==> src/rtl/mem_port_arbiter_pkg.sv <==
// mem_arb_pkg: FSM state encoding, requester port indices and timeout-counter sizing shared by the arbiter files
package mem_arb_pkg;
  typedef enum logic [1:0] {
    ST_IDLE   = 2'd0,
    ST_ACCESS = 2'd1,
    ST_DONE   = 2'd2
  } state_e;
  localparam logic PORT_CORE = 1'b0;
  localparam logic PORT_DMA  = 1'b1;
  function automatic int cnt_w(input int timeout);
    return (timeout < 1) ? 1 : $clog2(timeout + 1);
  endfunction
endpackage

==> src/rtl/mem_port_arbiter_if.sv <==
// mem_port_arbiter_if: core (c_*), DMA (d_*) and memory (mem_*) buses; slave = arbiter side, master = requesters/memory side
interface mem_port_arbiter_if #(
  parameter int AW = 32,
  parameter int DW = 32
);
  logic          c_req, c_we, c_ack, c_err;
  logic [AW-1:0] c_addr;
  logic [DW-1:0] c_wdata, c_rdata;
  logic          d_req, d_we, d_ack, d_err;
  logic [AW-1:0] d_addr;
  logic [DW-1:0] d_wdata, d_rdata;
  logic          mem_req, mem_we, mem_ready;
  logic [AW-1:0] mem_addr;
  logic [DW-1:0] mem_wdata, mem_rdata;
  modport slave (
    input  c_req, c_we, c_addr, c_wdata, d_req, d_we, d_addr, d_wdata, mem_rdata, mem_ready,
    output c_rdata, c_ack, c_err, d_rdata, d_ack, d_err, mem_req, mem_we, mem_addr, mem_wdata
  );
  modport master (
    output c_req, c_we, c_addr, c_wdata, d_req, d_we, d_addr, d_wdata, mem_rdata, mem_ready,
    input  c_rdata, c_ack, c_err, d_rdata, d_ack, d_err, mem_req, mem_we, mem_addr, mem_wdata
  );
endinterface

==> src/rtl/mem_port_arbiter_rr_pick2.sv <==
// rr_pick2: two-way picker (req0, req1, last, fixed -> grant, valid); a tie goes to port 0 when fixed, else to the port not granted last
module rr_pick2
  import mem_arb_pkg::*;
(
  input  logic req0,
  input  logic req1,
  input  logic last,
  input  logic fixed,
  output logic grant,
  output logic valid
);
  assign valid = req0 | req1;
  assign grant = (req0 && req1) ? (fixed ? PORT_CORE : ~last) : req1;
endmodule

==> src/rtl/mem_port_arbiter.sv <==
// mem_port_arbiter: shares one memory port (bus.mem_*) between core (bus.c_*) and DMA (bus.d_*); clk, async active-low rst, busy/owner status out
module mem_port_arbiter
  import mem_arb_pkg::*;
#(
  parameter int AW         = 32,
  parameter int DW         = 32,
  parameter int TIMEOUT    = 255,
  parameter int FIXED_PRIO = 0
) (
  input  logic                clk,
  input  logic                rst,
  mem_port_arbiter_if.slave   bus,
  output logic                busy,
  output logic                owner
);
  localparam int CW = cnt_w(TIMEOUT);
  localparam logic [CW-1:0] CNT_LAST = CW'(TIMEOUT - 1);
  state_e        state_q, state_d;
  logic          owner_q, owner_d, last_q, last_d, we_q, we_d, mem_req_q, mem_req_d;
  logic          c_ack_q, c_ack_d, c_err_q, c_err_d, d_ack_q, d_ack_d, d_err_q, d_err_d;
  logic [AW-1:0] addr_q, addr_d;
  logic [DW-1:0] wdata_q, wdata_d, c_rdata_q, c_rdata_d, d_rdata_q, d_rdata_d;
  logic [CW-1:0] cnt_q, cnt_d;
  logic          grant, valid, timeout, finish;
  logic [DW-1:0] fin_rdata;
  rr_pick2 u_pick (
    .req0  (bus.c_req),
    .req1  (bus.d_req),
    .last  (last_q),
    .fixed (FIXED_PRIO != 0),
    .grant (grant),
    .valid (valid)
  );
  assign timeout   = (TIMEOUT != 0) && (cnt_q == CNT_LAST) && !bus.mem_ready;
  assign finish    = bus.mem_ready || timeout;
  assign fin_rdata = bus.mem_ready ? bus.mem_rdata : '0;
  always_comb begin
    state_d   = state_q;
    owner_d   = owner_q;
    last_d    = last_q;
    we_d      = we_q;
    addr_d    = addr_q;
    wdata_d   = wdata_q;
    cnt_d     = cnt_q;
    mem_req_d = mem_req_q;
    c_rdata_d = c_rdata_q;
    d_rdata_d = d_rdata_q;
    c_ack_d   = 1'b0;
    c_err_d   = 1'b0;
    d_ack_d   = 1'b0;
    d_err_d   = 1'b0;
    case (state_q)
      ST_IDLE: if (valid) begin
        state_d   = ST_ACCESS;
        owner_d   = grant;
        we_d      = grant ? bus.d_we : bus.c_we;
        addr_d    = grant ? bus.d_addr : bus.c_addr;
        wdata_d   = grant ? bus.d_wdata : bus.c_wdata;
        cnt_d     = '0;
        mem_req_d = 1'b1;
      end
      ST_ACCESS: if (finish) begin
        state_d   = ST_DONE;
        mem_req_d = 1'b0;
        c_ack_d   = owner_q == PORT_CORE;
        d_ack_d   = owner_q == PORT_DMA;
        c_err_d   = (owner_q == PORT_CORE) && timeout;
        d_err_d   = (owner_q == PORT_DMA) && timeout;
        c_rdata_d = (owner_q == PORT_CORE) ? fin_rdata : c_rdata_q;
        d_rdata_d = (owner_q == PORT_DMA) ? fin_rdata : d_rdata_q;
      end else begin
        cnt_d = (&cnt_q) ? cnt_q : cnt_q + CW'(1);
      end
      ST_DONE: begin
        state_d = ST_IDLE;
        last_d  = owner_q;
      end
      default: state_d = ST_IDLE;
    endcase
  end
  always_ff @(posedge clk or negedge rst) begin
    if (!rst) begin
      state_q   <= ST_IDLE;
      owner_q   <= PORT_CORE;
      last_q    <= PORT_DMA;
      we_q      <= 1'b0;
      addr_q    <= '0;
      wdata_q   <= '0;
      cnt_q     <= '0;
      mem_req_q <= 1'b0;
      c_rdata_q <= '0;
      d_rdata_q <= '0;
      c_ack_q   <= 1'b0;
      c_err_q   <= 1'b0;
      d_ack_q   <= 1'b0;
      d_err_q   <= 1'b0;
    end else begin
      state_q   <= state_d;
      owner_q   <= owner_d;
      last_q    <= last_d;
      we_q      <= we_d;
      addr_q    <= addr_d;
      wdata_q   <= wdata_d;
      cnt_q     <= cnt_d;
      mem_req_q <= mem_req_d;
      c_rdata_q <= c_rdata_d;
      d_rdata_q <= d_rdata_d;
      c_ack_q   <= c_ack_d;
      c_err_q   <= c_err_d;
      d_ack_q   <= d_ack_d;
      d_err_q   <= d_err_d;
    end
  end
  assign bus.mem_req   = mem_req_q;
  assign bus.mem_we    = we_q;
  assign bus.mem_addr  = addr_q;
  assign bus.mem_wdata = wdata_q;
  assign bus.c_rdata   = c_rdata_q;
  assign bus.c_ack     = c_ack_q;
  assign bus.c_err     = c_err_q;
  assign bus.d_rdata   = d_rdata_q;
  assign bus.d_ack     = d_ack_q;
  assign bus.d_err     = d_err_q;
  assign busy          = state_q != ST_IDLE;
  assign owner         = owner_q;
endmodule
==> src/flat_wrapper.sv <==
// flat-port wrapper written by rule: the top's interface ports become plain ports
module mem_port_arbiter_flat import mem_arb_pkg::*;
#(
  parameter int AW         = 32,
  parameter int DW         = 32,
  parameter int TIMEOUT    = 255,
  parameter int FIXED_PRIO = 0
)
  (clk, rst, busy, owner, bus_c_req, bus_c_we, bus_c_addr, bus_c_wdata, bus_d_req, bus_d_we, bus_d_addr, bus_d_wdata, bus_mem_rdata, bus_mem_ready, bus_c_rdata, bus_c_ack, bus_c_err, bus_d_rdata, bus_d_ack, bus_d_err, bus_mem_req, bus_mem_we, bus_mem_addr, bus_mem_wdata);
  mem_port_arbiter_if #(.AW(AW), .DW(DW)) bus_i ();
  input  logic clk;
  input  logic rst;
  output logic busy;
  output logic owner;
  input wire logic [$bits(bus_i.c_req)-1:0] bus_c_req;
  input wire logic [$bits(bus_i.c_we)-1:0] bus_c_we;
  input wire logic [$bits(bus_i.c_addr)-1:0] bus_c_addr;
  input wire logic [$bits(bus_i.c_wdata)-1:0] bus_c_wdata;
  input wire logic [$bits(bus_i.d_req)-1:0] bus_d_req;
  input wire logic [$bits(bus_i.d_we)-1:0] bus_d_we;
  input wire logic [$bits(bus_i.d_addr)-1:0] bus_d_addr;
  input wire logic [$bits(bus_i.d_wdata)-1:0] bus_d_wdata;
  input wire logic [$bits(bus_i.mem_rdata)-1:0] bus_mem_rdata;
  input wire logic [$bits(bus_i.mem_ready)-1:0] bus_mem_ready;
  output wire logic [$bits(bus_i.c_rdata)-1:0] bus_c_rdata;
  output wire logic [$bits(bus_i.c_ack)-1:0] bus_c_ack;
  output wire logic [$bits(bus_i.c_err)-1:0] bus_c_err;
  output wire logic [$bits(bus_i.d_rdata)-1:0] bus_d_rdata;
  output wire logic [$bits(bus_i.d_ack)-1:0] bus_d_ack;
  output wire logic [$bits(bus_i.d_err)-1:0] bus_d_err;
  output wire logic [$bits(bus_i.mem_req)-1:0] bus_mem_req;
  output wire logic [$bits(bus_i.mem_we)-1:0] bus_mem_we;
  output wire logic [$bits(bus_i.mem_addr)-1:0] bus_mem_addr;
  output wire logic [$bits(bus_i.mem_wdata)-1:0] bus_mem_wdata;
  assign bus_i.c_req = bus_c_req;
  assign bus_i.c_we = bus_c_we;
  assign bus_i.c_addr = bus_c_addr;
  assign bus_i.c_wdata = bus_c_wdata;
  assign bus_i.d_req = bus_d_req;
  assign bus_i.d_we = bus_d_we;
  assign bus_i.d_addr = bus_d_addr;
  assign bus_i.d_wdata = bus_d_wdata;
  assign bus_i.mem_rdata = bus_mem_rdata;
  assign bus_i.mem_ready = bus_mem_ready;
  assign bus_c_rdata = bus_i.c_rdata;
  assign bus_c_ack = bus_i.c_ack;
  assign bus_c_err = bus_i.c_err;
  assign bus_d_rdata = bus_i.d_rdata;
  assign bus_d_ack = bus_i.d_ack;
  assign bus_d_err = bus_i.d_err;
  assign bus_mem_req = bus_i.mem_req;
  assign bus_mem_we = bus_i.mem_we;
  assign bus_mem_addr = bus_i.mem_addr;
  assign bus_mem_wdata = bus_i.mem_wdata;
  mem_port_arbiter #(.AW(AW), .DW(DW), .TIMEOUT(TIMEOUT), .FIXED_PRIO(FIXED_PRIO)) u_core (.clk(clk), .rst(rst), .bus(bus_i), .busy(busy), .owner(owner));
endmodule
==> config.mk <==
export PLATFORM = asap7
export DESIGN_NAME = mem_port_arbiter_flat
export DESIGN_NICKNAME = d
export VERILOG_FILES = /design/src/rtl/mem_port_arbiter_pkg.sv /design/src/rtl/mem_port_arbiter_if.sv /design/src/rtl/mem_port_arbiter_rr_pick2.sv /design/src/rtl/mem_port_arbiter.sv /design/src/flat_wrapper.sv
export SDC_FILE = /design/constraint.sdc
export NUM_CORES = 1
export LEC_CHECK = 0
export ABC_CLOCK_PERIOD_IN_PS = 290
export BUFFER_PORTS_ARGS = -buffer_cell BUFx2_ASAP7_75t_R
export CAP_MARGIN = 0
export CORE_MARGIN = 1
export CORE_UTILIZATION = 40
export CORNER = TC
export CTS_CLUSTER_DIAMETER = 20
export CTS_CLUSTER_SIZE = 40
export DETAILED_ROUTE_END_ITERATION = 8
export GPL_ROUTABILITY_DRIVEN = 0
export HOLD_SLACK_MARGIN = 2.0
export PLACE_DENSITY_LB_ADDON = 0.12
export SYNTH_ARGS = -nofsm -noshare
export SYNTH_HDL_FRONTEND = slang
export SYNTH_SLANG_ARGS = --single-unit
==> constraint.sdc <==
# times in ps, capacitances in fF
create_clock -name clk -period 290 [get_ports clk]
set_input_delay 29 -clock clk [delete_from_list [all_inputs] [get_ports clk]]
set_output_delay 29 -clock clk [all_outputs]
set_load 2 [all_outputs]
==> asap7_excerpts/config.mk <==
# Excerpt of asap7/config.mk
# The design's config.mk overrides what is set with ?=.
export DONT_USE_CELLS          = *x1p*_ASAP7* *xp*_ASAP7*
export DONT_USE_CELLS          += SDF* ICG*
export MIN_ROUTING_LAYER       ?= M2
export MIN_CLK_ROUTING_LAYER   ?= M4
export MAX_ROUTING_LAYER       ?= M7
==> asap7_excerpts/tech.lef <==
# Excerpt of asap7/lef/asap7_tech_1x_201209.lef
LAYER M2
  TYPE ROUTING ;
  DIRECTION HORIZONTAL ;
  WIDTH 0.018 ;
  PITCH 0.045 0.036 ;
END M2
LAYER M3
  TYPE ROUTING ;
  DIRECTION VERTICAL ;
  PITCH 0.036 ;
  WIDTH 0.018 ;
END M3
LAYER M4
  TYPE ROUTING ;
  DIRECTION HORIZONTAL ;
  PITCH 0.048 ;
  WIDTH 0.024 ;
END M4
LAYER M5
  TYPE ROUTING ;
  DIRECTION VERTICAL ;
  PITCH 0.048 ;
  WIDTH 0.024 ;
END M5
LAYER M6
  TYPE ROUTING ;
  DIRECTION HORIZONTAL ;
  PITCH 0.064 ;
  WIDTH 0.032 ;
END M6
LAYER M7
  TYPE ROUTING ;
  DIRECTION VERTICAL ;
  PITCH 0.064 ;
  WIDTH 0.032 ;
  TYPE ROUTING ;
  DIRECTION VERTICAL ;
END M7
# Excerpt of asap7/lef/asap7sc7p5t_28_R_1x_220121a.lef
SITE asap7sc7p5t
  CLASS CORE ;
  SIZE 0.054 BY 0.270 ;
END asap7sc7p5t
==> asap7_excerpts/setRC.tcl <==
# Excerpt of asap7/setRC.tcl
# kohm/um and fF/um, for estimates until the routed wires are extracted.
set_layer_rc -layer M2 -resistance 4.62311E-02 -capacitance 1.84542E-01
set_layer_rc -layer M3 -resistance 3.63251E-02 -capacitance 1.53955E-01
set_layer_rc -layer M4 -resistance 2.03083E-02 -capacitance 1.89434E-01
set_layer_rc -layer M5 -resistance 1.93005E-02 -capacitance 1.71593E-01
set_layer_rc -layer M6 -resistance 1.18619E-02 -capacitance 1.76146E-01
set_layer_rc -layer M7 -resistance 1.25311E-02 -capacitance 1.47030E-01
set_wire_rc -signal -resistance 3.23151E-02 -capacitance 1.73323E-01
set_wire_rc -clock -resistance 5.13971E-02 -capacitance 1.44549E-01
==> asap7_excerpts/cells.lib <==
/* Excerpt of the cell library that the flow read, with its values unchanged. It holds, for a
   selection of cell families, the type with the most total area after synthesis (run 1). It also
   covers part of the worst setup path after synthesis (run 1). Some of that path's arcs have their
   delay table, in full. Where several tables fit an arc's edges, the slowest sets its delay; tables
   that set no delay on this path are left out. All files have the units and conditions of the
   first. Everything else is left out. */
/* asap7/lib/NLDM/asap7sc7p5t_AO_RVT_TT_nldm_211120.lib.gz */
library (asap7sc7p5t_AO_RVT_TT_nldm_211120) {
  delay_model : table_lookup;
  capacitive_load_unit (1,ff);
  leakage_power_unit : "1pW";
  time_unit : "1ps";
  voltage_unit : "1V";
  nom_temperature : 25;
  nom_voltage : 0.7;
  operating_conditions (PVT_0P7V_25C) {
    process : 1;
    temperature : 25;
    voltage : 0.7;
  }
  lu_table_template (delay_template_7x7_x1) {
    variable_1 : input_net_transition;
    variable_2 : total_output_net_capacitance;
  }
  cell (AO22x2_ASAP7_75t_R) {
    area : 0.1458;
    leakage_power () {
      value : 189.949;
    }
    pin (Y) {
      direction : output;
      function : "(A1 * A2) + (B1 * B2)";
      timing () {
        related_pin : "A2";
        timing_sense : positive_unate;
        timing_type : combinational;
        when : "(A1 * !B1 * B2)";
        cell_fall (delay_template_7x7_x1) {
          index_1 ("5, 10, 20, 40, 80, 160, 320");
          index_2 ("1.44, 2.88, 5.76, 11.52, 23.04, 46.08, 92.16");
          values ( \
            "25.943, 29.4451, 35.2317, 45.3523, 64.4331, 101.992, 176.892", \
            "27.2748, 30.7822, 36.5684, 46.6919, 65.7679, 103.333, 178.233", \
            "29.8094, 33.3135, 39.0986, 49.2221, 68.3119, 105.872, 180.775", \
            "34.6502, 38.1389, 43.9374, 54.0819, 73.163, 110.719, 185.619", \
            "42.0135, 45.7308, 51.7331, 62.0947, 81.2507, 118.833, 193.718", \
            "52.4696, 56.4882, 62.8278, 73.4238, 92.7652, 130.578, 205.333", \
            "67.4902, 72.0252, 78.8625, 89.8526, 109.439, 147.077, 222.075" \
          );
        }
      }
    }
    pin (A1) {
      direction : input;
      capacitance : 0.510194;
      rise_capacitance : 0.510194;
      fall_capacitance : 0.509148;
    }
    pin (A2) {
      direction : input;
      capacitance : 0.558678;
      rise_capacitance : 0.552116;
      fall_capacitance : 0.558678;
    }
    pin (B1) {
      direction : input;
      capacitance : 0.546109;
      rise_capacitance : 0.546109;
      fall_capacitance : 0.537744;
    }
    pin (B2) {
      direction : input;
      capacitance : 0.584891;
      rise_capacitance : 0.584861;
      fall_capacitance : 0.584891;
    }
  }
}
/* asap7/lib/NLDM/asap7sc7p5t_INVBUF_RVT_TT_nldm_220122.lib.gz */
library (asap7sc7p5t_INVBUF_RVT_TT_nldm_211120) {
  cell (INVx1_ASAP7_75t_R) {
    area : 0.04374;
    leakage_power () {
      value : 51.1588;
    }
    pin (Y) {
      direction : output;
      function : "!A";
    }
    pin (A) {
      direction : input;
      capacitance : 0.619928;
      rise_capacitance : 0.619928;
      fall_capacitance : 0.619647;
    }
  }
}
/* asap7/lib/NLDM/asap7sc7p5t_OA_RVT_TT_nldm_211120.lib.gz */
library (asap7sc7p5t_OA_RVT_TT_nldm_211120) {
  cell (OA211x2_ASAP7_75t_R) {
    area : 0.11664;
    leakage_power () {
      value : 158.446;
    }
    pin (Y) {
      direction : output;
      function : "(A1 * B * C) + (A2 * B * C)";
    }
    pin (A1) {
      direction : input;
      capacitance : 0.488092;
      rise_capacitance : 0.483123;
      fall_capacitance : 0.488092;
    }
    pin (A2) {
      direction : input;
      capacitance : 0.516908;
      rise_capacitance : 0.516651;
      fall_capacitance : 0.516908;
    }
    pin (B) {
      direction : input;
      capacitance : 0.393812;
      rise_capacitance : 0.393812;
      fall_capacitance : 0.387549;
    }
    pin (C) {
      direction : input;
      capacitance : 0.404454;
      rise_capacitance : 0.404454;
      fall_capacitance : 0.395856;
    }
  }
}
/* asap7/lib/NLDM/asap7sc7p5t_SEQ_RVT_TT_nldm_220123.lib */
library (asap7sc7p5t_SEQ_RVT_TT_nldm_220123) {
  lu_table_template (delay_template_7x7) {
    variable_1 : input_net_transition;
    variable_2 : total_output_net_capacitance;
  }
  cell (DFFASRHQNx1_ASAP7_75t_R) {
    area : 0.37908;
    leakage_power () {
      value : 288.555;
    }
    pin (QN) {
      direction : output;
      function : "IQN";
      timing () {
        related_pin : "CLK";
        timing_sense : non_unate;
        timing_type : rising_edge;
        cell_fall (delay_template_7x7) {
          index_1 ("5, 10, 20, 40, 80, 160, 320");
          index_2 ("0.72, 1.44, 2.88, 5.76, 11.52, 23.04, 46.08");
          values ( \
            "52.3163, 58.133, 67.2161, 80.6453, 102.26, 141.037, 216.121", \
            "54.0278, 59.8579, 68.9454, 82.3745, 103.994, 142.767, 217.848", \
            "57.3852, 63.2169, 72.3062, 85.7377, 107.359, 146.133, 221.215", \
            "63.0432, 68.8819, 77.9739, 91.4094, 113.046, 151.79, 226.828", \
            "71.2421, 77.1001, 86.1947, 99.6339, 121.274, 160.028, 235.072", \
            "82.509, 88.3227, 97.4044, 110.844, 132.466, 171.227, 246.26", \
            "97.6352, 103.419, 112.47, 125.896, 147.549, 186.348, 261.403" \
          );
        }
      }
    }
    pin (CLK) {
      direction : input;
      capacitance : 0.462899;
      rise_capacitance : 0.462899;
      fall_capacitance : 0.461096;
    }
    pin (D) {
      direction : input;
      capacitance : 0.561679;
      rise_capacitance : 0.561679;
      fall_capacitance : 0.558755;
    }
    pin (RESETN) {
      direction : input;
      capacitance : 0.73979;
      rise_capacitance : 0.73979;
      fall_capacitance : 0.737324;
    }
    pin (SETN) {
      direction : input;
      capacitance : 1.07945;
      rise_capacitance : 1.07724;
      fall_capacitance : 1.07945;
    }
    ff (IQN,IQNN) {
      clear : "!SETN";
      clocked_on : "CLK";
      next_state : "!D";
      preset : "!RESETN";
    }
  }
}
/* asap7/lib/NLDM/asap7sc7p5t_SIMPLE_RVT_TT_nldm_211120.lib.gz */
library (asap7sc7p5t_SIMPLE_RVT_TT_nldm_211120) {
  lu_table_template (delay_template_7x7_x1) {
    variable_1 : input_net_transition;
    variable_2 : total_output_net_capacitance;
  }
  cell (NAND2x1_ASAP7_75t_R) {
    area : 0.08748;
    leakage_power () {
      value : 91.2355;
    }
    pin (Y) {
      direction : output;
      function : "(!A) + (!B)";
    }
    pin (A) {
      direction : input;
      capacitance : 0.990183;
      rise_capacitance : 0.990183;
      fall_capacitance : 0.953971;
    }
    pin (B) {
      direction : input;
      capacitance : 0.990331;
      rise_capacitance : 0.988843;
      fall_capacitance : 0.990331;
    }
  }
  cell (OR4x1_ASAP7_75t_R) {
    area : 0.10206;
    pin (Y) {
      direction : output;
      function : "(A) + (B) + (C) + (D)";
      timing () {
        related_pin : "A";
        timing_sense : positive_unate;
        timing_type : combinational;
        cell_fall (delay_template_7x7_x1) {
          index_1 ("5, 10, 20, 40, 80, 160, 320");
          index_2 ("0.72, 1.44, 2.88, 5.76, 11.52, 23.04, 46.08");
          values ( \
            "31.7586, 35.8419, 42.4204, 53.4668, 73.1916, 110.874, 185.607", \
            "32.5444, 36.6141, 43.2247, 54.2586, 73.9771, 111.687, 186.401", \
            "34.8746, 38.9533, 45.5377, 56.5837, 76.3293, 114.017, 188.751", \
            "40.6072, 44.657, 51.1899, 62.2446, 81.9758, 119.677, 194.4", \
            "49.3428, 53.5045, 60.4767, 71.8602, 91.7959, 129.553, 204.302", \
            "62.3564, 66.7744, 73.6248, 84.9738, 105.066, 143.264, 217.928", \
            "81.5583, 86.2878, 93.4991, 105.023, 125.225, 163.369, 238.772" \
          );
        }
      }
    }
    pin (A) {
      direction : input;
      capacitance : 0.596175;
      rise_capacitance : 0.596175;
      fall_capacitance : 0.592498;
    }
    pin (B) {
      direction : input;
      capacitance : 0.551855;
      rise_capacitance : 0.541074;
      fall_capacitance : 0.551855;
    }
    pin (C) {
      direction : input;
      capacitance : 0.547777;
      rise_capacitance : 0.537029;
      fall_capacitance : 0.547777;
    }
    pin (D) {
      direction : input;
      capacitance : 0.567232;
      rise_capacitance : 0.554792;
      fall_capacitance : 0.567232;
    }
  }
}
---- Cells and area after synthesis (run 1), for the excerpt's cell types ----
instances and area
  cell              number  area of all instances (um^2)
  DFFASRHQNx1       146     55.346
  INVx1             213     9.317
  AO22x2            58      8.456
  OA211x2           66      7.698
  NAND2x1           68      5.949
  OR4x1             4       0.408
  other types (18)  162     16.344
  total             717     103.518

---- Slew, load and delay along the worst setup path after synthesis (run 1) ----
OpenSTA, ideal clock, no wires.
start of the path
  path type ............................... reg-to-reg
  launch clock arrival .................... 0.0 ps
arc by arc
  cell         arc      transitions  slew at the input (ps)  output load (fF)  cell delay (ps)
  DFFASRHQNx1  CLK->QN  rise->fall   0.0                     3.44              68.1
  OR4x1        A->Y     fall->fall   41.7                    1.57              45.6
  OR3x1        C->Y     fall->fall   20.3                    2.01              37.1
  AOI211x1     A2->Y    fall->rise   20.6                    5.59              45.3
  NAND2x2      B->Y     rise->fall   79.8                    3.11              22.2
  BUFx3        A->Y     fall->fall   27.3                    5.65              30.2
  AO22x2       A2->Y    fall->fall   17.6                    0.56              27.0
end of the path
  data arrival time ....................... 275.6 ps
  required time ........................... 281.6 ps
  setup slack ............................. 6.0 ps

==> results list, run 1 <==
* Height of the chip: 18.1 microns
- The clock net in this run drives a total of 146 sinks.
- Antenna diode count: 0
* Total Die Area: around 330 sq um
* Maximum number of pins on one net before global-route repair: just under 70
- Critical Path Sink Type: flip-flop
- Clock tree synthesis selected as its root buffer the cell BUFx4_ASAP7_75t_R.
* First-pass iteration count of the detailed router: 4
* Yosys warning count: 1
- The post-route netlist has 55.6% of its cells at a drive strength greater than 1.
- Cells fill 65.9% of the core in the end.
- TritonCTS clock tree: done
- Overall routed net length: 2940 microns
* Worst Tran Pin Value: between 200 and 250 ps
* Crit path required time: 365 ps
- At the end of the flow, the number of nets in the layout was 1,689.
- The flow ran to the end, and the final reports show no timing, DRC or antenna violations.
- Initial Utilization: 40.5%
* Highest net fanout along the worst path: 11
- The detailed router placed 9,789 vias in this run.
- DPL Wire Length: 1960 microns
* Max Clock Freq: 3530 MHz
* Min-Delay Path Class: in2reg
- Shortest clock period the worst path allows after layout: 283 ps
- Counting along the longest clock path gives a buffer depth of 2.
- H-tree levels: 4
* Layout overhead on the synthesized area: 62.7%
- After synthesis, the netlist uses 24 different library cells.
- Synthesis produced a netlist whose cell count is 717.
* Post-route fraction of the period consumed by the critical path: about 100%
- Post-DRT Antenna Nets: 0
* Fraction of post-synthesis cell area in the top cell type by area: 53.5%
- After synthesis the cells add up to 104 sq um.
- Clock-pin slew was measured on the worst setup and hold paths at 19 ps.
* Vias in the first global route: ~9,000
- Dividing the synthesized area by the synthesized cell count gives 0.144 sq um.
- Critical Path Source Type: flip-flop
- Clock latency on the worst-skew pair, taken at its later pin, is between 80 and 90 ps.
- Max-cap violations in this run came to 0.
- Crit path arrival time: approximately 360 ps
- For this run, design rule violations remaining after detail routing come to 0.
- The biggest area contributor in the post-synthesis netlist is DFFASRHQNx1_ASAP7_75t_R.
- Max-Slew Margin vs Limit: between 30% and 40%
- Overall global routing resource usage: 10.5%
- The floorplan has 59 rows.
- Seq/Total Area, Yosys: 53.5%
* Worst hold path startpoint: bus_c_addr[7]
- DR vias/cell: 5.92
- Global-route wire length before repair: ~4400 microns
* Startpoint of the lowest-slack register-to-register path: u_core.cnt_q[7]
- Worst Skew: 6.07 ps
- After detailed routing, the average wire length per cell comes to 1.78 microns.
* Hold_ws: 4.95 ps
* Grt ovf: 0
* Flip-flop and latch count after synthesis: 146
- For this block, the initial DRC count from the detailed router was approximately 190.
- In this run the worst setup path begins at u_core.cnt_q[7].
* Number of instances resized during post-cts repair: 0
- Worst ir drop on vdd: between 8 and 9 mV
- In this run the power density over the cells is 19,600 mW/mm^2.
- Top area cells in the synthesized netlist: DFFASRHQNx1_ASAP7_75t_R (53%), INVx1_ASAP7_75t_R (9.0%), AO22x2_ASAP7_75t_R (8.2%), AOI21x1_ASAP7_75t_R (7.5%), OA211x2_ASAP7_75t_R (7.4%)
- Setup violations remaining at the end of the flow were counted as 0.
- Quantity of I/O buffers inserted on ports: 302
- Hold violation count in the final report: 0
- The region available for standard cell placement spans between 200 and 300 sq um.
- IO Count: between 300 and 400
- Total CTS buffers: 17
- In this run the static leakage power is 120 nW.
* Horiz. Die Dim: 18.1 microns
- The critical path is of the reg2reg type.
- Max Transition Viols Final: 0
-- path summary, 6_finish.rpt --
check	endpoint	slack (ps)	cells past startpoint
min reg2reg	u_core.bus.mem_addr[3]	57	1
min in group asynchronous	u_core.last_q	16	5
max reg2reg	u_core.bus.c_rdata[29]	7	6
max in group asynchronous	u_core.bus.mem_wdata[6]	180	5
max	u_core.bus.c_rdata[29]	7	6
min	u_core.bus.mem_addr[7]	5	5
-- report_power, final --
group	leakage (nW)	switching, mW	internal (mW)
Sequential	25.4	0.156	0.979
Clock	7.15	0.284	0.276
Combinational	87.8	0.806	0.792
Total	120	1.25	2.05
-- kinds of logic (layout without fill, tap and decap cells) --
logic type	count (synthesis)	count (layout)	synth area share, %
flops	146	146	53.5
compound gates	216	216	25.9
buf+inv	255	928	12.0
other cells	1	146	0.0423
simple gates	99	99	8.59
-- placed cells by master (no fill, tap or decap), types with 5 or more instances in the layout --
master                     n
BUFx2_ASAP7_75t_R        656
INVx1_ASAP7_75t_R        213
DFFASRHQNx1_ASAP7_75t_R  146
TIEHIx1_ASAP7_75t_R      146
NAND2x1_ASAP7_75t_R       68
AOI21x1_ASAP7_75t_R       67
OA211x2_ASAP7_75t_R       66
AO22x2_ASAP7_75t_R        58
BUFx10_ASAP7_75t_R        17
BUFx3_ASAP7_75t_R         16
AO21x1_ASAP7_75t_R         7
OR3x1_ASAP7_75t_R          6
OA21x2_ASAP7_75t_R         6
AO22x1_ASAP7_75t_R         6
BUFx6f_ASAP7_75t_R         6
AND3x1_ASAP7_75t_R         5
-- repair_timing --
action	CTS	global route
hold endpoints to repair	173	67
endpoints found under the setup margin	0	36
setup buffers	0	2
hold buffers	260	95
-- critical path, stage by stage (launching register included) --
cell	delay [ps]
DFFASRHQNx1_ASAP7_75t_R	66
OR4x1_ASAP7_75t_R	46
OR3x1_ASAP7_75t_R	36
AOI211x1_ASAP7_75t_R	41
NAND2x2_ASAP7_75t_R	21
BUFx3_ASAP7_75t_R	32
AO22x2_ASAP7_75t_R	29
-- synthesized netlist by cell type, drive strengths merged --
library cell and instances:
AND5 1, AOI211 1, OA211 66, NAND2 70
INV 213, BUF 42, AND2 4, NOR2 4
AO21 7, OA21 6, AND3 5, AND4 2
AO22 64, OR2 3, OAI21 4, DFFASRHQN 146
OR4 4, AOI21 67, TIEHI 1, OR3 6
OAI22 1
-- cell type report --
type,count,area (sq um)
Sequential cell,146,55.3
Fill cell,1348,87.1
Tie cell,146,6.39
Clock buffer,17,3.37
Clock inverter,15,3.15
Multi-Input combinational cell,315,35.7
Timing Repair Buffer,683,51.7
Inverter,213,9.32
Tap cell,118,3.44
-- flip-flops by register name, indices dropped and copies added (netlist names), 2 cells and up --
signal / count
u_core.cnt_q: 8
u_core.bus.c_rdata: 32
u_core.state_q: 2
u_core.bus.mem_addr: 32
u_core.bus.d_rdata: 32
u_core.bus.mem_wdata: 32
-- per-stage QoR --
stage | setup TNS [ps] | power [mW] | instances | instance area, sq um | setup slack [ps]
global route | -62.4 | 3.41 | 1653 | 168 | -7.17
finish | 0 | 3.29 | 1653 | 168 | 6.64
CTS | 0 | 3.26 | 1556 | 161 | 6.63
global placement | 0 | 2.57 | 1264 | 136 | 15.2
floorplan | 0 | 2.08 | 862 | 110 | 5.99
detailed placement | 0 | 2.58 | 1264 | 136 | 12.2
-- metal layers --
layer / global-route usage, % / wire length, microns / vias up
M4: 5.58 / 396 / 167
M7: 0 / 0 / -
M3: 20.8 / 1420 / 697
M5: 4.01 / 154 / 0
M6: 0 / 0 / 0
M2: 21.7 / 972 / 5181
M1: - / - / 3744
Note: power is estimated with default switching activity, not from simulation.
==> run 2: changes to the inputs <==
SYNTH_HIERARCHICAL = 1   (was default)
SYNTH_MINIMUM_KEEP_SIZE = 0   (was default)
==> results list, run 2 <==
- Simple-gate share of the synthesized area: 8.98%
- Top area cells in the synthesized netlist: DFFASRHQNx1_ASAP7_75t_R (53%), INVx1_ASAP7_75t_R (9.0%), AOI21x1_ASAP7_75t_R (7.7%), OA211x2_ASAP7_75t_R (7.6%), AO32x1_ASAP7_75t_R (7.2%)
- Buffers inserted during clock tree synthesis total 17.
* Main combinational cell family by area after synthesis: compound AO/OA/AOI/OAI gates
* Horiz. Die Dim: 18.1 microns
* Overall routed net length: 3000 microns
- Async set-or-reset flop fraction in the synthesized netlist: 100%
- In this run the tightest slew margin relative to its limit is 33.0%.
- The clock passes through at most 2 buffers.
* Worst Tran Pin Value: around 210 ps
- The tightest min-delay check is of the in2reg type.
- The run finished with clean final reports.
- The floorplan has 59 rows.
* Top library cells by usage in the layout, fill and taps aside: BUFx2_ASAP7_75t_R (685), INVx1_ASAP7_75t_R (214), DFFASRHQNx1_ASAP7_75t_R (146), TIEHIx1_ASAP7_75t_R (146), AOI21x1_ASAP7_75t_R (69)
- Post-synthesis share of cell area spent on xor and xnor gates: 0%
- The die covers 328 sq um.
* Ranking of synthesized cells by instance count: INVx1_ASAP7_75t_R (214), DFFASRHQNx1_ASAP7_75t_R (146), AOI21x1_ASAP7_75t_R (69)
- The share of the Yosys chip area taken by registers is 53.3%.
- Max Clock Freq: 3520 MHz
* Initial detailed-routing violation count: 254
* Number of vias in the routed layout: 10,205
- The critical path is of the reg2reg type.
* Synthesized cell area: approximately 100 sq um
* Reported max-cap violation count: 0
* Mean area per synthesized cell: 0.142 sq um
- In the final layout, the share of cells above drive strength 1 is 52.8%.
* First-pass iteration count of the detailed router: 4
- Flip-flop and latch count after synthesis: 146
- Antenna diode count: 0
- Wire segments on M3 add up to approximately 1500 microns in the final route.
- In this run, distinct cell masters in the synthesized netlist total 28.
* Number of failing setup endpoints in the final timing report: 0
* Top FF cell, synth: DFFASRHQNx1_ASAP7_75t_R
- Leading cell type in the layout, fill and taps excluded: BUFx2_ASAP7_75t_R
- The number of global-route vias before repair was approximately 9,400.
* Clock edge transition at the registers on the reported setup and hold paths: 17 ps
* Total Nets Final: 1,722
* DRC violations left: 0
- DPL Wire Length: between 1500 and 2000 microns
- Quantity of I/O buffers inserted on ports: 302
- Post-route fraction of the period consumed by the critical path: a little over nine tenths
- In the routed layout, each cell is associated on average with a via count of 6.05.
- Summing all placed instances gives a cell area of 134 sq um.
- After filler insertion, the fill cell instance count of the layout stands at 1,351.
- For this design the static power due to leakage is 120 nW.
* Crit path arrival time: about 350 ps
* Worst-Skew Late Latency: 85 ps
- In the global route stage, overall resource usage came out at 10.7%.
- Post-synthesis share of cell area spent on full adders, half adders and majority gates: 0%
- Startpoint of the lowest-slack register-to-register path: u_core/state_q[1]
- Worst Skew: 5.79 ps
- After routing the design area is approximately 170 sq um.
- From synthesis to final layout, the design area changed by 62.2%.
* Pwr dens: 18,900 mW/mm^2
* Shortest clock period the worst path allows after layout: 284 ps
- IO Count: 303
* Summed negative setup slack over all endpoints: 0 ps
- The share of synthesized area in the top cell type comes to 53.3%.
- IR analysis of the VDD net gives a maximum drop of 7.11 mV.
- R2r worst-path depth: 6
- Once the floorplan was initialized, standard cells occupied approximately two fifths of the core.
- The startpoint identified for the worst hold timing path is bus_mem_rdata[30].
- Sum of routed wire segments on M2: approximately 980 microns
- Most common cell in the synthesized netlist: INVx1_ASAP7_75t_R
- Global-route wire length before repair: 4520 microns
- In this run the worst path has a maximum fanout of 24.
* Height of the chip: 18.1 microns
- For this run, the number of Yosys warnings is 34.
* RSZ-0062 raised after global routing: yes
* Share of the synthesized area in compound gates (AO/OA/AOI/OAI): 24.5%
* Critical Path Source Type: flip-flop
- Post-DRT Antenna Nets: 0
- The critical path starts at u_core/state_q[1].
* M4 wire len: between 400 and 500 microns
- After detailed routing, the average wire length per cell comes to around 1.8 microns.
- For this design, the sink count on the clock tree is 146.
- The tree is rooted in a BUFx4_ASAP7_75t_R.
- The clock tree synthesis step divided the H-tree into 4 levels.
* Crit path required time: about 360 ps
- TritonCTS clock tree: done
- Cell depth of the worst min-delay path: 4
- Maximum number of pins on one net before global-route repair: 65
* Hold violation count in the final report: 0
- STA classifies the critical path endpoint as a flip-flop.
* Area leader, netlist: DFFASRHQNx1_ASAP7_75t_R
- Grt ovf: 0
* Max Transition Viols Final: 0
- Synthesis handed over a netlist of approximately 730 instances.
- The region available for standard cell placement spans 255 sq um.
-- run 2: cell types whose count changed in the layout (fill, tap and decap cells not counted), sizes merged, moves of 3 or more --
cell	delta
BUF	+28
OR2	+3
AO32	+64
NAND2	-3
AO21	-4
OR4	-3
AO221	+4
AO22	-64
-- run 2: worst max-delay path, cell delays in order (launching register included) --
cell                     delay, ps
DFFASRHQNx1_ASAP7_75t_R         83
AND3x2_ASAP7_75t_R              38
BUFx10_ASAP7_75t_R              27
OA211x2_ASAP7_75t_R             49
BUFx2_ASAP7_75t_R               21
AOI21x1_ASAP7_75t_R             12
BUFx2_ASAP7_75t_R               21
-- run 2: per-layer routing --
layer / vias up / track usage, % / part of all wire (%)
M1: 3891 / - / -
M2: 5381 / 21.7 / 33
M3: 771 / 21.3 / 49
M4: 162 / 5.85 / 14
M5: 0 / 3.76 / 4.9
M6: 0 / 0 / 0
M7: - / 0 / 0
-- run 2: logic make-up after synthesis --
logic type      Yosys count
other cells               2
compound gates          217
flops                   146
simple gates            102
buf+inv                 266
-- run 2: report_power, final --
group | switching (mW) | internal (mW) | leakage, nW | total, mW
clock network | 0.287 | 0.291 | 7.46 | 0.578
logic | 0.730 | 0.739 | 87.1 | 1.47
registers | 0.163 | 0.980 | 25.6 | 1.14
total | 1.18 | 2.01 | 120 | 3.19
-- run 2: timing repair --
| action | in CTS | in global routing |
|---|---|---|
| hold buffers | 262 | 122 |
| gates resized for setup | 0 | 4 |
| hold endpoints to repair | 173 | 33 |
| setup buffers | 0 | 0 |
| endpoints found under the setup margin | 0 | 7 |
-- run 2: area by class of cell --
class / instances / area (sq um) / share of cell area, %
tap: 118 / 3.44 / 2.04
inverter: 214 / 9.36 / 5.55
tie: 147 / 6.43 / 3.81
clock inverter: 14 / 2.87 / 1.70
clock buffer: 18 / 3.57 / 2.12
sequential: 146 / 55.3 / 32.8
multi-input combinational: 319 / 34.8 / 20.6
timing repair buffer: 710 / 52.7 / 31.3
-- run 2: stage by stage --
step                      utilization (%)  std cells  power (mW)  hold WS, ps  setup WS, ps
after global placement               52.4       1269        2.35         57.6          39.0
after global routing                 66.0       1686        3.30         2.11         -2.10
final                                66.0       1686        3.19         5.00          5.89
after CTS                            62.4       1563        3.13        -19.5          14.4
after detailed placement             52.4       1269        2.36         57.9          35.7
after floorplan                         -        878        1.91         2.33          11.4
-- run 2: path summary, 6_finish.rpt --
kind	to	slack (ps)
setup / recovery	u_core/bus.mem_wdata[3]	6
hold / removal	u_core/bus.d_rdata[30]	5
setup reg to reg	u_core/bus.mem_wdata[3]	6
hold reg to reg	u_core/bus.mem_addr[23]	57
max in group asynchronous	u_core/cnt_q[1]	169
min in group asynchronous	u_core/bus.mem_addr[16]	21
==> run 3: changes to the inputs <==
CORE_UTILIZATION = 46   (was 40)
==> results list, run 3 (synthesized netlist as in run 2, its figures left out) <==
- H-tree levels: 4
- 0 antenna diodes ended up in the layout.
- Once detail routing completed, the nets flagged for antenna violations numbered 0.
- Dividing the detail-routed via count by the number of cells gives approximately 6.1.
- First-pass iteration count of the detailed router: 4
- Maximum number of pins on one net before global-route repair: 65
* Chain of cells forming the critical path: AND3x1, BUFx3, OA211x2, BUFx2, AOI21x1, BUFx2
- Number of filler cells placed in the layout: 1,100
- Of all nets on the critical path, the largest fanout is 32.
* Vias in the first global route: 9,333
- Summing internal, switching and leakage power gives 3.21 mW.
- Hold_ws: ~5.2 ps
* DRC violations left: 0
- Worst-Skew Late Latency: 84 ps
- The analysis attributes to cell leakage a power of between 100 and 150 nW.
* Most Frequent Cell on Critical Path: BUFx2_ASAP7_75t_R
* Worst Skew: 5.85 ps
* Hold violation count in the final report: 0
* Min-Delay Path Class: in2reg
* Worst-case setup margin in the final layout: 5.49 ps
- Top library cells by usage in the layout, fill and taps aside: BUFx2_ASAP7_75t_R (674), INVx1_ASAP7_75t_R (214), DFFASRHQNx1_ASAP7_75t_R (146), TIEHIx1_ASAP7_75t_R (146), AOI21x1_ASAP7_75t_R (69)
- Max-Slew Margin vs Limit: 45.3%
- After routing, the total negative slack on setup checks comes to 0 ps.
* RSZ-0062 raised after global routing: yes
* Number of failing setup endpoints in the final timing report: 0
- Total Die Area: 290 sq um
- The tool flagged a number of max-cap violations equal to 0.
- Worst Tran Pin Value: 175 ps
* Standard cell with the maximum stage delay on the critical path: DFFASRHQNx1_ASAP7_75t_R
* DP Cell Count: 1,261
- The first routing iteration left 260 violations.
* CTS Buffer Depth: 2
* Root cell of the clock tree: BUFx4_ASAP7_75t_R
* Max Clock Freq: 3510 MHz
* Worst ir drop on vdd: between 6 and 7 mV
* Height of the chip: 17.0 microns
- During placement, the flow inserted port buffers numbering 302.
- Global-route wire length before repair: around 4400 microns
- The final number of max-transition violations came to 0.
- Total Nets Final: approximately 1,700
- Crit-path leading delay family: buffers and inverters
* Placement Setup Slack: 39.4 ps
* Average routed wire per standard cell: 1.79 microns
* Pwr dens: between 15,000 and 20,000 mW/mm^2
* Outcome: finished clean
- The worst path uses 98.1% of the clock period.
- Grt ovf: 0
- Largest stage delay, worst path: 75 ps
- In the global route stage, overall resource usage came out at 11.7%.
- Shortest clock period the worst path allows after layout: 285 ps
- Crit path arrival time: 349 ps
* Crit path required time: approximately 350 ps
- Total CTS buffers: 17
- Critical Path Sink Type: flip-flop
- Placement row count: 55
- After clock tree synthesis, the clock-pin slew on the worst setup and hold paths is 17 ps.
- Horiz. Die Dim: 17.0 microns
- Placeable core area: 222 sq um
* Leading cell type in the layout, fill and taps excluded: BUFx2_ASAP7_75t_R
- TritonCTS built the clock tree.
- The critical path contains buffers and inverters numbering 3 combined.
- Compared with the post-synthesis result, the final layout area differs by 60.5%.
* Layout cell share with drive strength beyond 1: 52.4%
- The critical path is of the reg2reg type.
- The detailed router placed 10,131 vias in this run.
- Counting every sink on the clock net gives 146.
- Overall routed net length: 2990 microns
* Initial Utilization: 46.8%
- The wire-length estimate of the detail-placed layout is 1880 microns.
- Filler-free cell count of the finished design: 1,667
- Critical Path Source Type: flip-flop
- IO Count: ~300
==> run 3: where the power goes <==
part	internal [mW]	switching [mW]	leakage (nW)	total (mW)
sequential	0.981	0.157	25.6	1.14
combinational	0.758	0.745	86.7	1.50
clock	0.310	0.262	7.43	0.572
==> run 3: path summary, 6_finish.rpt <==
| check | start | to | slack [ps] | cells after the start |
|---|---|---|---|---|
| worst max-delay path | u_core/state_q[1] | u_core/bus.mem_addr[12] | 5 | 6 |
| min in group asynchronous | rst | u_core/bus.c_rdata[0] | 5 | 4 |
| max in group asynchronous | rst | u_core/last_q | 162 | 4 |
| worst max register to register | u_core/state_q[1] | u_core/bus.mem_addr[12] | 5 | 6 |
| worst min register to register | u_core/bus.mem_wdata[30] | u_core/bus.mem_wdata[30] | 58 | 1 |
| worst min-delay path | bus_mem_rdata[0] | u_core/bus.c_rdata[0] | 5 | 4 |
==> run 3: metal layers <==
| metal | global-route usage, % | up-vias | wire length [microns] |
|---|---|---|---|
| M1 | - | 3869 | - |
| M2 | 23.6 | 5307 | 922 |
| M3 | 23.3 | 779 | 1470 |
| M4 | 6.78 | 176 | 433 |
| M5 | 4.44 | 0 | 158 |
| M6 | 0 | 0 | 0 |
| M7 | 0 | - | 0 |
==> run 3: stage by stage <==
stage,area (sq um),utilization [%]
after floorplan,110,-
after global placement,134,60.2
after detailed placement,134,60.2
after CTS,158,71.2
after global routing,167,75.1
final,167,75.1
==> run 3: worst reg2reg max path, stage by stage (launching register included) <==
cell and delay [ps]:
DFFASRHQNx1_ASAP7_75t_R 75, AND3x1_ASAP7_75t_R 30, BUFx3_ASAP7_75t_R 38, OA211x2_ASAP7_75t_R 70
BUFx2_ASAP7_75t_R 22, AOI21x1_ASAP7_75t_R 11, BUFx2_ASAP7_75t_R 21
==> run 3: cell type report <==
type | count | area [sq um] | share of cell area (%)
clock inverter | 11 | 1.57 | 0.944
tie | 147 | 6.43 | 3.86
timing repair buffer | 699 | 52.0 | 31.2
tap | 110 | 3.21 | 1.92
multi-input combinational | 319 | 34.8 | 20.9
inverter | 214 | 9.36 | 5.61
sequential | 146 | 55.3 | 33.2
clock buffer | 21 | 4.07 | 2.44
==> run 3: what timing repair did <==
| item | 4_1_cts | 5_1_grt |
|---|---|---|
| gates resized for setup | 0 | 2 |
| setup buffers | 0 | 1 |
| hold buffers | 259 | 114 |
| setup endpoints to repair | 0 | 19 |
| hold endpoints to repair | 170 | 50 |
